$ cat config.mk
export PLATFORM = asap7
export DESIGN_NAME = guess_search
export DESIGN_NICKNAME = d
export VERILOG_FILES = /design/src/rtl/guess_search.sv
export SDC_FILE = /design/constraint.sdc
export NUM_CORES = 1
export LEC_CHECK = 0
export ABC_AREA = 1
export BUFFER_PORTS_ARGS = -buffer_cell BUFx3_ASAP7_75t_R
export CAP_MARGIN = 15
export CORE_ASPECT_RATIO = 0.7
export CORE_UTILIZATION = 30
export CORNER = WC
export CTS_CLUSTER_DIAMETER = 50
export DETAILED_ROUTE_END_ITERATION = 12
export GPL_TIMING_DRIVEN = 0
export PLACE_DENSITY = 0.49
export SLEW_MARGIN = 20
export SYNTH_ARGS = -nofsm -noshare
export SYNTH_HDL_FRONTEND = slang
export SYNTH_SLANG_ARGS = --single-unit
$ cat constraint.sdc
# times in ps, capacitances in fF
create_clock -name clk -period 1270 [get_ports clk]
set_input_delay 127 -clock clk [delete_from_list [all_inputs] [get_ports clk]]
set_output_delay 127 -clock clk [all_outputs]
set_load 5 [all_outputs]
$ cat src/rtl/guess_search.sv
// Binary-search initiator driving a magnitude comparator (x1 = guess, x2 = hidden target).
// Issues guesses and consumes LT/EQ/GrT verdicts until a hit, an empty range, or malformed flags.
module guess_search #(
    parameter int W     = 4,
    parameter int CNT_W = 4
) (
    input  logic             clk,
    input  logic             rst,
    input  logic             start,
    input  logic             rsp_valid,
    input  logic             LT,
    input  logic             EQ,
    input  logic             GrT,
    output logic [W-1:0]     guess,
    output logic             guess_valid,
    output logic             busy,
    output logic             done,
    output logic             found,
    output logic             err,
    output logic [W-1:0]     result,
    output logic [CNT_W-1:0] probes
);

    typedef enum logic [1:0] {IDLE, ASK, FIN} state_t;

    localparam logic [W:0]   HI_INIT    = {1'b0, {W{1'b1}}};
    localparam logic [W-1:0] GUESS_INIT = W'(HI_INIT >> 1);

    state_t           state_reg,  state_next;
    logic [W:0]       lo_reg,     lo_next;
    logic [W:0]       hi_reg,     hi_next;
    logic [W-1:0]     guess_reg,  guess_next;
    logic [W-1:0]     result_reg, result_next;
    logic [CNT_W-1:0] probes_reg, probes_next;
    logic             found_reg,  found_next;
    logic             err_reg,    err_next;

    // Bounds are one bit wider than the guess so hi = -1 and lo = 2^W stay distinguishable.
    logic [W:0]       lo_step;
    logic [W:0]       hi_step;
    logic [W:0]       mid_sum;
    logic             one_hot;

    always_ff @(posedge clk or posedge rst) begin
        if (rst) begin
            state_reg  <= IDLE;
            lo_reg     <= '0;
            hi_reg     <= HI_INIT;
            guess_reg  <= '0;
            result_reg <= '0;
            probes_reg <= '0;
            found_reg  <= 1'b0;
            err_reg    <= 1'b0;
        end else begin
            state_reg  <= state_next;
            lo_reg     <= lo_next;
            hi_reg     <= hi_next;
            guess_reg  <= guess_next;
            result_reg <= result_next;
            probes_reg <= probes_next;
            found_reg  <= found_next;
            err_reg    <= err_next;
        end
    end

    always_comb begin
        state_next  = state_reg;
        lo_next     = lo_reg;
        hi_next     = hi_reg;
        guess_next  = guess_reg;
        result_next = result_reg;
        probes_next = probes_reg;
        found_next  = found_reg;
        err_next    = err_reg;
        lo_step     = lo_reg;
        hi_step     = hi_reg;
        mid_sum     = '0;
        one_hot     = ({LT, EQ, GrT} == 3'b100) || ({LT, EQ, GrT} == 3'b010) ||
                      ({LT, EQ, GrT} == 3'b001);

        case (state_reg)
            IDLE: begin
                if (start) begin
                    lo_next     = '0;
                    hi_next     = HI_INIT;
                    guess_next  = GUESS_INIT;
                    probes_next = '0;
                    found_next  = 1'b0;
                    err_next    = 1'b0;
                    result_next = '0;
                    state_next  = ASK;
                end
            end
            ASK: begin
                if (rsp_valid) begin
                    probes_next = probes_reg + CNT_W'(1);
                    if (!one_hot) begin
                        err_next   = 1'b1;
                        found_next = 1'b0;
                        state_next = FIN;
                    end else if (EQ) begin
                        found_next  = 1'b1;
                        result_next = guess_reg;
                        state_next  = FIN;
                    end else begin
                        if (LT) begin
                            lo_step = {1'b0, guess_reg} + (W+1)'(1);
                        end else begin
                            hi_step = {1'b0, guess_reg} - (W+1)'(1);
                        end
                        lo_next = lo_step;
                        hi_next = hi_step;
                        // A set top bit on hi means it went negative: the range is empty.
                        if (hi_step[W] || (lo_step > hi_step)) begin
                            found_next = 1'b0;
                            state_next = FIN;
                        end else begin
                            mid_sum    = lo_step + hi_step;
                            guess_next = W'(mid_sum >> 1);
                        end
                    end
                end
            end
            FIN: begin
                state_next = IDLE;
            end
            default: begin
                state_next = IDLE;
            end
        endcase
    end

    assign guess       = guess_reg;
    assign guess_valid = (state_reg == ASK);
    assign busy        = (state_reg == ASK);
    assign done        = (state_reg == FIN);
    assign found       = found_reg;
    assign err         = err_reg;
    assign result      = result_reg;
    assign probes      = probes_reg;

endmodule

==> results.md, run 1 <==
- Crit share post-route: 45.6%
- Final WL: 572 um
- Initial DRC count: 22
- Post-Syn Area: a little under 30 um2
- Seq/Total Area, Yosys: 33.3%
- Final core occ: 36.7%
- Share of cells above drive strength 1: around 25%
- Number of vias per cell: 5.76
- Post-CTS Setup Repair Bufs: 0
- Final Non-Filler Cells: 333
- Htree depth: 1
- CP max-delay cell: DFFASRHQNx1
- Post_cts resized: 0
- Die area: 143 um2
- Crit-path max cell delay: 113 ps
- Hpwl dp: between 400 and 500 um
- Crit path top cell by count: FAx1
- CP endpoint kind: flip-flop
- Hold_ws: ~46 ps
- CTS Root Buffer Type: BUFx4
- Worst Max-Slew Pin Slew: 118 ps
- Synth Instances: between 200 and 250
- CP Data Arrival Time: 636 ps
- FMAX: 1.73 GHz
- Netlist cell types: 32
- CTS tree: built
- Initial core utilization: slightly above 30%
- Antenna Cells: 0
- First-pass GRT wire length: approximately 900 um
- Hold-fix buffers at CTS: 0
- Placed instance count: between 300 and 400
- R2R setup slack: 691 ps
- Number of fill cells in the layout: approximately 530
- Ranking of synthesized cells by area: DFFASRHQNx1 (33%), NAND2x1 (7.1%), AOI21x1 (6.7%)
- Critical Path Fanout Max: 10
- Max-slew violation count: 0
- Cell Chain, Critical Path: BUFx12f -> XNOR2x2 -> AO21x1 -> BUFx3 -> FAx1 -> INVx1 -> FAx1 -> INVx1 -> FAx1 -> XOR2x2 -> NOR2x1 -> NAND2x1 -> NAND2x1
- DR pass1 iterations: 2
- Commonest non-fill, non-tap cell in the layout: INVx1
- Most frequent cells in the layout: INVx1 (35), DFFASRHQNx1 (26), TIEHIx1 (26)
- RR Endpoint: guess[3]
- Req. time, crit path: 1327 ps
- Syn_area_per_cell: 0.134 um2
- Worst Clk Skew: 4.88 ps
- CTS Buf Count: 3
- Row count: 30
- Core ar.: 95.8 um2
- Status: finished clean
- Critical path class: flip-flop to flip-flop
- Final ANT Viol Nets: 0
- Pwr per Cell Area: 4510 mW/mm2
- Largest net degree at the start of global routing: 15
- P&R area growth vs syn: 18.8%
- Setup slack after placement: 684 ps
- DRC Markers: 0
- GRT Total Usage: 5.07%
- Tmin final: 579 ps
- Multi-input logic area: 15.4 um2
- Synth top area share: approximately 33%
- Critical Path Source Type: flip-flop
- Reg area: just under 10 um2
- Setup ws final: 691 ps
- Number of synthesized register bits: 26
- Buffers on Ports: 22
- Yosys warns: 1
- Final hold vios: 0
- Via count: between 1,500 and 2,000
- Skew-Pair Late Insertion Delay: 80 ps
- Die X: around 14 um
- R2R cell count: 13
- Worst Hold Class: input port to asynchronous set/reset pin
- Placer congestion estimate: 0.535
- Routed len/inst: 1.72 um
- # setup viols final: 0
- Yosys top cell by area: DFFASRHQNx1
- Vias in the first global route: roughly 1,800
- Max-cap violations: 0
- Leakage: 354 nW
- Grt total ovfl: 0
- Final-stage net count: 284
- CTS Buffer Depth: 2
- VDD IR max: 0.745 mV
- CTS sink cnt: 26
- RSZ-0062 raised after global routing: false
- Setup_tns: 0 ps
- Die H: ~10 um
- RR Startpoint: guess[0]
- Worst-path clk slew: about 42 ps
- IO Pins: 24
- Worst rel slew slack: 63.2%
[cells in the mapped netlist, drive strengths merged]
cell / instances
NAND2: 25
AOI22: 4
OA21: 1
NOR2: 26
NAND3: 2
FA: 3
XOR2: 4
TIEHI: 1
OAI21: 15
AOI21: 17
XNOR2: 2
OAI22: 10
AND2: 8
CKINVDC: 1
NOR3: 1
INV: 39
OR3: 6
AND3: 5
BUF: 13
AO21: 10
AO32: 1
DFFASRHQN: 26
[worst max path at each step]
stage / from / end
final: guess[0] / guess[3]
after global routing: guess[0] / guess[2]
after CTS: guess[0] / guess[3]
after detailed placement: LT / guess[3]
after global placement: LT / guess[3]
after floorplan: LT / guess[3]
[cell type report]
type | count | area share (%)
timing repair buffer | 24 | 6.31
multi-input combinational | 140 | 43.9
inverter | 40 | 6.64
sequential | 26 | 28.1
buffer | 13 | 5.52
tap | 60 | 4.98
tie | 26 | 3.24
clock buffer | 4 | 1.37
[metal layers]
metal,routed length (um),GRT usage [%],vias to the layer above
M7,0,0,-
M6,0,0,0
M5,4,0.491,0
M4,37,2.08,7
M3,233,8.00,64
M2,297,14.4,1079
M1,-,-,767
[metrics by stage]
step	total power [mW]	area, um2
3_5_place_dp	0.149	34.6
2_1_floorplan	0.130	30.7
6_report	0.158	35.1
3_3_place_gp	0.148	34.3
5_1_grt	0.166	35.1
4_1_cts	0.160	35.1
[cells by family (layout without fill, tap and decap cells)]
| group | Yosys count | count (layout) | synth area share (%) |
|---|---|---|---|
| fa+ha+maj | 3 | 3 | 2.07 |
| xor+xnor | 6 | 6 | 3.25 |
| flops | 26 | 26 | 33.3 |
| simple gates | 73 | 73 | 23.5 |
| other cells | 1 | 26 | 0.148 |
| compound gates | 58 | 58 | 23.3 |
| buf+inv | 53 | 81 | 14.4 |
[critical path: cells and delay by family, from the launching register on]
family / cells / cell delay, ps
AND/OR/NAND/NOR: 3 / 54
flip-flops: 1 / 113
XOR/XNOR: 2 / 112
adder cells (fa/ha/maj): 3 / 106
buffers and inverters: 4 / 135
AO/OA/AOI/OAI: 1 / 34
[power by group]
group / switching, mW / internal (mW)
Sequential: 0.00599 / 0.0280
Combinational: 0.0667 / 0.0460
Clock: 0.00585 / 0.00543
Note: power is estimated with default switching activity, not from simulation.
==> inputs of run 2 (changes only) <==
==> constraint.sdc (replaced) <==
# times in ps, capacitances in fF
create_clock -name clk -period 540 [get_ports clk]
set_input_delay 54 -clock clk [delete_from_list [all_inputs] [get_ports clk]]
set_output_delay 54 -clock clk [all_outputs]
set_load 5 [all_outputs]
==> results.md, run 2 (synthesis results as in run 1) <==
- Req. time, crit path: 596 ps (was 1327 ps)
- Worst-path clk slew: 42 ps (about the same)
- Largest net degree at the start of global routing: 15 (unchanged)
- Critical Path Fanout Max: 6 (was 10)
- Setup ws final: 2.25 ps (was 691 ps)
- Worst rel slew slack: 66.5% (was 63.2%)
- Max-cap violations: 0 (unchanged)
- Worst Hold Class: input port to asynchronous set/reset pin (unchanged)
- Die area: 143 um2 (unchanged)
- Buffers on Ports: 22 (unchanged)
- CTS Buffer Depth: 2 (unchanged)
- CTS Buf Count: 3 (unchanged)
- Critical Path Source Type: flip-flop (unchanged)
- Share of cells above drive strength 1: 27.8% (was 24.5%)
- Grt total ovfl: 0 (unchanged)
- Total power: 0.383 mW (was 0.158 mW)
- Status: finished clean (unchanged)
- Max-slew violation count: 0 (unchanged)
- DR pass1 iterations: 3 (was 2)
- Critical path class: flip-flop to flip-flop (unchanged)
- Crit path from: guess[0] (unchanged)
- VDD IR max: 1.88 mV (was 0.745 mV)
- RR Startpoint: guess[0] (unchanged)
- Final ANT Viol Nets: 0 (unchanged)
- IO Pins: 24 (unchanged)
- Routed len/inst: 1.68 um (was 1.72 um)
- Worst Max-Slew Pin Slew: 107 ps (was 118 ps)
- Pwr per Cell Area: 10,700 mW/mm2 (was 4510 mW/mm2)
- First-pass GRT wire length: 922 um (was 919 um)
- RSZ-0062 raised after global routing: true (was false)
- Via count: 1,994 (was 1,917)
- Antenna Cells: 0 (unchanged)
- Number of fill cells in the layout: 518 (was 526)
- Skew-Pair Late Insertion Delay: 79 ps (was 80 ps)
- Crit path max-delay family: buffers and inverters (unchanged)
- Row count: 30 (unchanged)
- CP max-delay cell: DFFASRHQNx1 (unchanged)
- FMAX: 1.86 GHz (was 1.73 GHz)
- Hpwl dp: 462 um (was 478 um)
- DRC Markers: 0 (unchanged)
- Placer congestion estimate: 0.533 (was 0.535)
- CP Data Arrival Time: 593 ps (was 636 ps)
- Final instance area: 35.9 um2 (was 35.1 um2)
- Number of vias per cell: 5.85 (was 5.76)
- Commonest non-fill, non-tap cell in the layout: INVx1 (unchanged)
- Final WL: 574 um (was 572 um)
- P&R area growth vs syn: 21.5% (was 18.8%)
- Setup slack after placement: -37.4 ps (was 684 ps)
- Final core occ: 37.5% (was 36.7%)
- CP endpoint kind: flip-flop (unchanged)
- # setup viols final: 0 (unchanged)
- Crit-path max cell delay: 106 ps (was 113 ps)
- Die H: 10.3 um (unchanged)
- CTS Root Buffer Type: BUFx4 (unchanged)
- Cell Chain, Critical Path: BUFx12 -> BUFx3 -> NOR2x2 -> NOR2x2 -> INVx1 -> AOI21x1 -> FAx1 -> INVx1 -> FAx1 -> XOR2x2 -> NOR2x1 -> NAND2x1 -> NAND2x1 (was BUFx12f -> XNOR2x2 -> AO21x1 -> BUFx3 -> FAx1 -> INVx1 -> FAx1 -> INVx1 -> FAx1 -> XOR2x2 -> NOR2x1 -> NAND2x1 -> NAND2x1)
- Tmin final: 538 ps (was 579 ps)
- Core ar.: 95.8 um2 (unchanged)
- Crit share post-route: 99.6% (was 45.6%)
- Initial core utilization: 30.9% (unchanged)
- Most frequent cells in the layout: INVx1 (35), DFFASRHQNx1 (26), TIEHIx1 (26) (unchanged)
- Die X: 13.9 um (unchanged)
- Post-DP Area: 34.5 um2 (was 34.6 um2)
- Final hold vios: 0 (unchanged)
- CP bufs+invs: 4 (unchanged)
- Final-stage net count: 292 (was 284)
- Worst Clk Skew: 4.87 ps (was 4.88 ps)
- GRT Total Usage: 5.06% (was 5.07%)
- Initial DRC count: 33 (was 22)
- CTS tree: built (unchanged)
- Htree depth: 1 (unchanged)
- CTS sink cnt: 26 (unchanged)
- Leakage: 367 nW (was 354 nW)
- Vias in the first global route: 1,868 (was 1,833)
run 2: area by class of cell:
class / count / area [um2] / area share (%)
Multi-Input combinational cell: 140 / 15.5 / 43.3
Buffer: 12 / 1.79 / 4.99
Sequential cell: 26 / 9.86 / 27.4
Clock buffer: 4 / 0.481 / 1.34
Inverter: 40 / 2.33 / 6.50
Tie cell: 26 / 1.14 / 3.17
Tap cell: 60 / 1.75 / 4.87
Timing Repair Buffer: 33 / 3.02 / 8.40
run 2: metal layers:
metal | share of wire [%] | up-vias | routed length [um] | track usage (%)
M1 | - | 784 | - | -
M2 | 52 | 1136 | 299 | 13.9
M3 | 40 | 61 | 230 | 8.30
M4 | 6.8 | 13 | 39 | 2.05
M5 | 0.87 | 0 | 5 | 0.607
M6 | 0 | 0 | 0 | 0
M7 | 0 | - | 0 | 0
run 2: final timing paths:
check / end / slack [ps] / depth (start not counted)
max in group asynchronous: hi_reg[3] / 415 / 4
setup / recovery: guess[3] / 2 / 13
setup reg to reg: guess[3] / 2 / 13
min in group clk: hi_reg[0] / 13 / 4
hold / removal: lo_reg[0] / 12 / 3
hold reg to reg: result[0] / 82 / 1
run 2: timing repair:
item                                    4_1_cts  5_1_grt
setup buffers                                 5        4
resized for setup                             3        2
pin swaps                                     8        7
endpoints found under the setup margin        2        4
endpoints found under the hold margin        10        0
hold buffers                                  1        0
cloned                                        0        0
run 2: worst min-delay path: stages:
cell   delay, ps
BUFx2         23
BUFx3         25
INVx2         41
run 2: stage by stage:
step	cells	hold WS, ps	TNS, ps
final	341	12.2	0
after global routing	341	11.3	-48.1
after CTS	337	8.95	-7.10
after detailed placement	328	82.9	-68.6
after global placement	327	81.6	-72.2
after floorplan	245	79.1	-10.4
run 2: report_power, final:
part / leakage, nW / switching, mW / total, mW / internal [mW]
clock: 8.25 / 0.0136 / 0.0264 / 0.0128
combinational: 302 / 0.161 / 0.277 / 0.117
sequential: 56.8 / 0.0131 / 0.0790 / 0.0658
total: 367 / 0.187 / 0.383 / 0.195
==> inputs of run 3 (changes only) <==
--- a/config.mk
+++ b/config.mk
@@ -15,6 +15,7 @@
 export DETAILED_ROUTE_END_ITERATION = 12
 export GPL_TIMING_DRIVEN = 0
 export PLACE_DENSITY = 0.49
+export SETUP_SLACK_MARGIN = 15.0
 export SLEW_MARGIN = 20
 export SYNTH_ARGS = -nofsm -noshare
 export SYNTH_HDL_FRONTEND = slang
==> results.md, run 3 (synthesis results as in run 1) <==
- Number of vias per cell: 5.88 (was 5.85)
- Antenna Cells: 0 (unchanged)
- Worst Clk Skew: 5.22 ps (was 4.87 ps)
- CP max-delay cell: DFFASRHQNx1 (unchanged)
- Critical Path Source Type: flip-flop (unchanged)
- Final-stage net count: 297 (was 292)
- Pwr per Cell Area: 10,700 mW/mm2 (about the same)
- Top routing layer in use: M5 (unchanged)
- Reg area: 9.86 um2 (unchanged)
- M4 WL: 37 um (was 39 um)
- Routed len/inst: 1.67 um (was 1.68 um)
- Worst Max-Slew Pin Slew: 108 ps (was 107 ps)
- Initial core utilization: 30.9% (unchanged)
- Final hold vios: 0 (unchanged)
- Hold_ws: 12.5 ps (was 12.2 ps)
- CP endpoint kind: flip-flop (unchanged)
- Req. time, crit path: 596 ps (about the same)
- CTS Buf Count: 3 (unchanged)
- Buffers on Ports: 22 (unchanged)
- Final core occ: 38.1% (was 37.5%)
- CTS tree: built (unchanged)
- Most frequent cells in the layout: INVx1 (34), DFFASRHQNx1 (26), TIEHIx1 (26) (was INVx1 (35), DFFASRHQNx1 (26), TIEHIx1 (26))
- Wl on M2: 299 um (unchanged)
- Skew-Pair Late Insertion Delay: 80 ps (was 79 ps)
- Critical path class: flip-flop to flip-flop (unchanged)
- Setup ws final: 1.63 ps (was 2.25 ps)
- Switching Share: 48.6% (was 48.9%)
- IO Pins: 24 (unchanged)
- Multi-input logic area: 15.6 um2 (was 15.5 um2)
- Tmin final: 538 ps (about the same)
- Htree depth: 1 (unchanged)
- Crit path top cell by count: FAx1
- VDD IR max: 1.88 mV (about the same)
- Clock share of power: 6.8% (was 6.9%)
- Total internal power: 0.200 mW (was 0.195 mW)
- DR pass1 iterations: 3 (unchanged)
- Placer congestion estimate: 0.533 (unchanged)
- P_sw: 0.190 mW (was 0.187 mW)
- Leakage: 378 nW (was 367 nW)
- CTS Root Buffer Type: BUFx4 (unchanged)
- Critical Path Fanout Max: 3 (was 6)
- Die X: 13.9 um (unchanged)
- Die H: 10.3 um (unchanged)
- Initial DRC count: 41 (was 33)
- Max-cap violations: 0 (unchanged)
- Share of power burned in registers: 20.2% (was 20.6%)
- Worst rel slew slack: 66.2% (was 66.5%)
- CTS sink cnt: 26 (unchanged)
- DRC Markers: 0 (unchanged)
- Power share of the combinational group: 73.0% (was 72.5%)
- CP Data Arrival Time: 594 ps (was 593 ps)
- Max-slew violation count: 0 (unchanged)
- # setup viols final: 0 (unchanged)
- Die area: 143 um2 (unchanged)
- FMAX: 1.86 GHz (about the same)
- Cell Chain, Critical Path: BUFx12 -> XNOR2x2 -> AO21x1 -> FAx1 -> INVx1 -> FAx1 -> INVx1 -> FAx1 -> XOR2x2 -> NOR2x1 -> NAND2x1 -> NAND2x1 (was BUFx12 -> BUFx3 -> NOR2x2 -> NOR2x2 -> INVx1 -> AOI21x1 -> FAx1 -> INVx1 -> FAx1 -> XOR2x2 -> NOR2x1 -> NAND2x1 -> NAND2x1)
- Number of fill cells in the layout: 520 (was 518)
- GRT Total Usage: 5.07% (was 5.06%)
- Final ANT Viol Nets: 0 (unchanged)
- Worst Hold Class: input port to asynchronous set/reset pin (unchanged)
- Crit-path max cell delay: 106 ps (about the same)
- Hpwl dp: 462 um (unchanged)
- P&R area growth vs syn: 23.5% (was 21.5%)
- Share of cells above drive strength 1: 29.7% (was 27.8%)
- WL M3: 236 um (was 230 um)
- First-pass GRT wire length: 924 um (was 922 um)
- Final WL: 579 um (was 574 um)
- Crit share post-route: 99.7% (was 99.6%)
- Commonest non-fill, non-tap cell in the layout: INVx1 (unchanged)
- Worst-path clk slew: 42 ps (about the same)
- Total power: 0.390 mW (was 0.383 mW)
- Grt total ovfl: 0 (unchanged)
- RSZ-0062 raised after global routing: true (unchanged)
- Row count: 30 (unchanged)
- Largest net degree at the start of global routing: 15 (unchanged)
- Vias in the first global route: 1,882 (was 1,868)
- Setup slack after placement: -37.4 ps (unchanged)
- Status: finished clean (unchanged)
- Core ar.: 95.8 um2 (unchanged)
- Via count: 2,034 (was 1,994)
- CTS Buffer Depth: 2 (unchanged)
-- run 3: path summary, 6_finish.rpt --
check	slack [ps]	endpoint	from	cells after the start
setup / recovery	2	guess[3]	guess[0]	12
hold reg to reg	82	lo_reg[4]	lo_reg[4]	1
min in group clk	13	hi_reg[0]	LT	4
setup reg to reg	2	guess[3]	guess[0]	12
hold / removal	13	lo_reg[0]	rst	3
max in group asynchronous	415	hi_reg[3]	rst	4
-- run 3: worst max-delay path: cells and delay by family (launching register included) --
kind                     cells  cell delay (ps)
adder cells (fa/ha/maj)      3              105
buffers and inverters        3              107
XOR/XNOR                     2               99
AND/OR/NAND/NOR              3               52
AO/OA/AOI/OAI                1               45
flip-flops                   1              106
-- run 3: stage by stage --
step / instance area, um2 / cells / setup TNS (ps)
floorplan: 30.6 / 245 / -10.4
global placement: 34.3 / 327 / -72.2
detailed placement: 34.5 / 328 / -68.6
CTS: 35.4 / 337 / -36.0
global route: 36.5 / 346 / -58.9
finish: 36.5 / 346 / 0
-- run 3: layout make-up --
class,instances,share of cell area [%]
Buffer,12,4.91
Multi-Input combinational cell,140,42.8
Tie cell,26,3.11
Inverter,40,6.43
Timing Repair Buffer,38,9.62
Clock buffer,4,1.32
Tap cell,60,4.79
Sequential cell,26,27.0
-- run 3: repair_timing --
action,CTS,global route
endpoints found under the setup margin,2,7
setup buffers,4,10
resized for setup,1,7
endpoints found under the hold margin,10,0
hold buffers,1,0
pin swaps,4,17
-- run 3: power by group through the flow --
| stage | clock network [mW] | logic, mW | registers (mW) |
|---|---|---|---|
| CTS | 0.0278 | 0.273 | 0.0791 |
| detailed placement | 0 | 0.267 | 0.0809 |
| floorplan | 0 | 0.226 | 0.0795 |
| global placement | 0 | 0.266 | 0.0810 |
| finish | 0.0265 | 0.285 | 0.0790 |
| global route | 0.0285 | 0.299 | 0.0805 |
-- run 3: layer usage --
metal | vias up | global-route usage (%)
M3 | 65 | 8.32
M6 | 0 | 0
M1 | 793 | -
M2 | 1163 | 13.9
M5 | 0 | 0.607
M4 | 13 | 2.05
M7 | - | 0
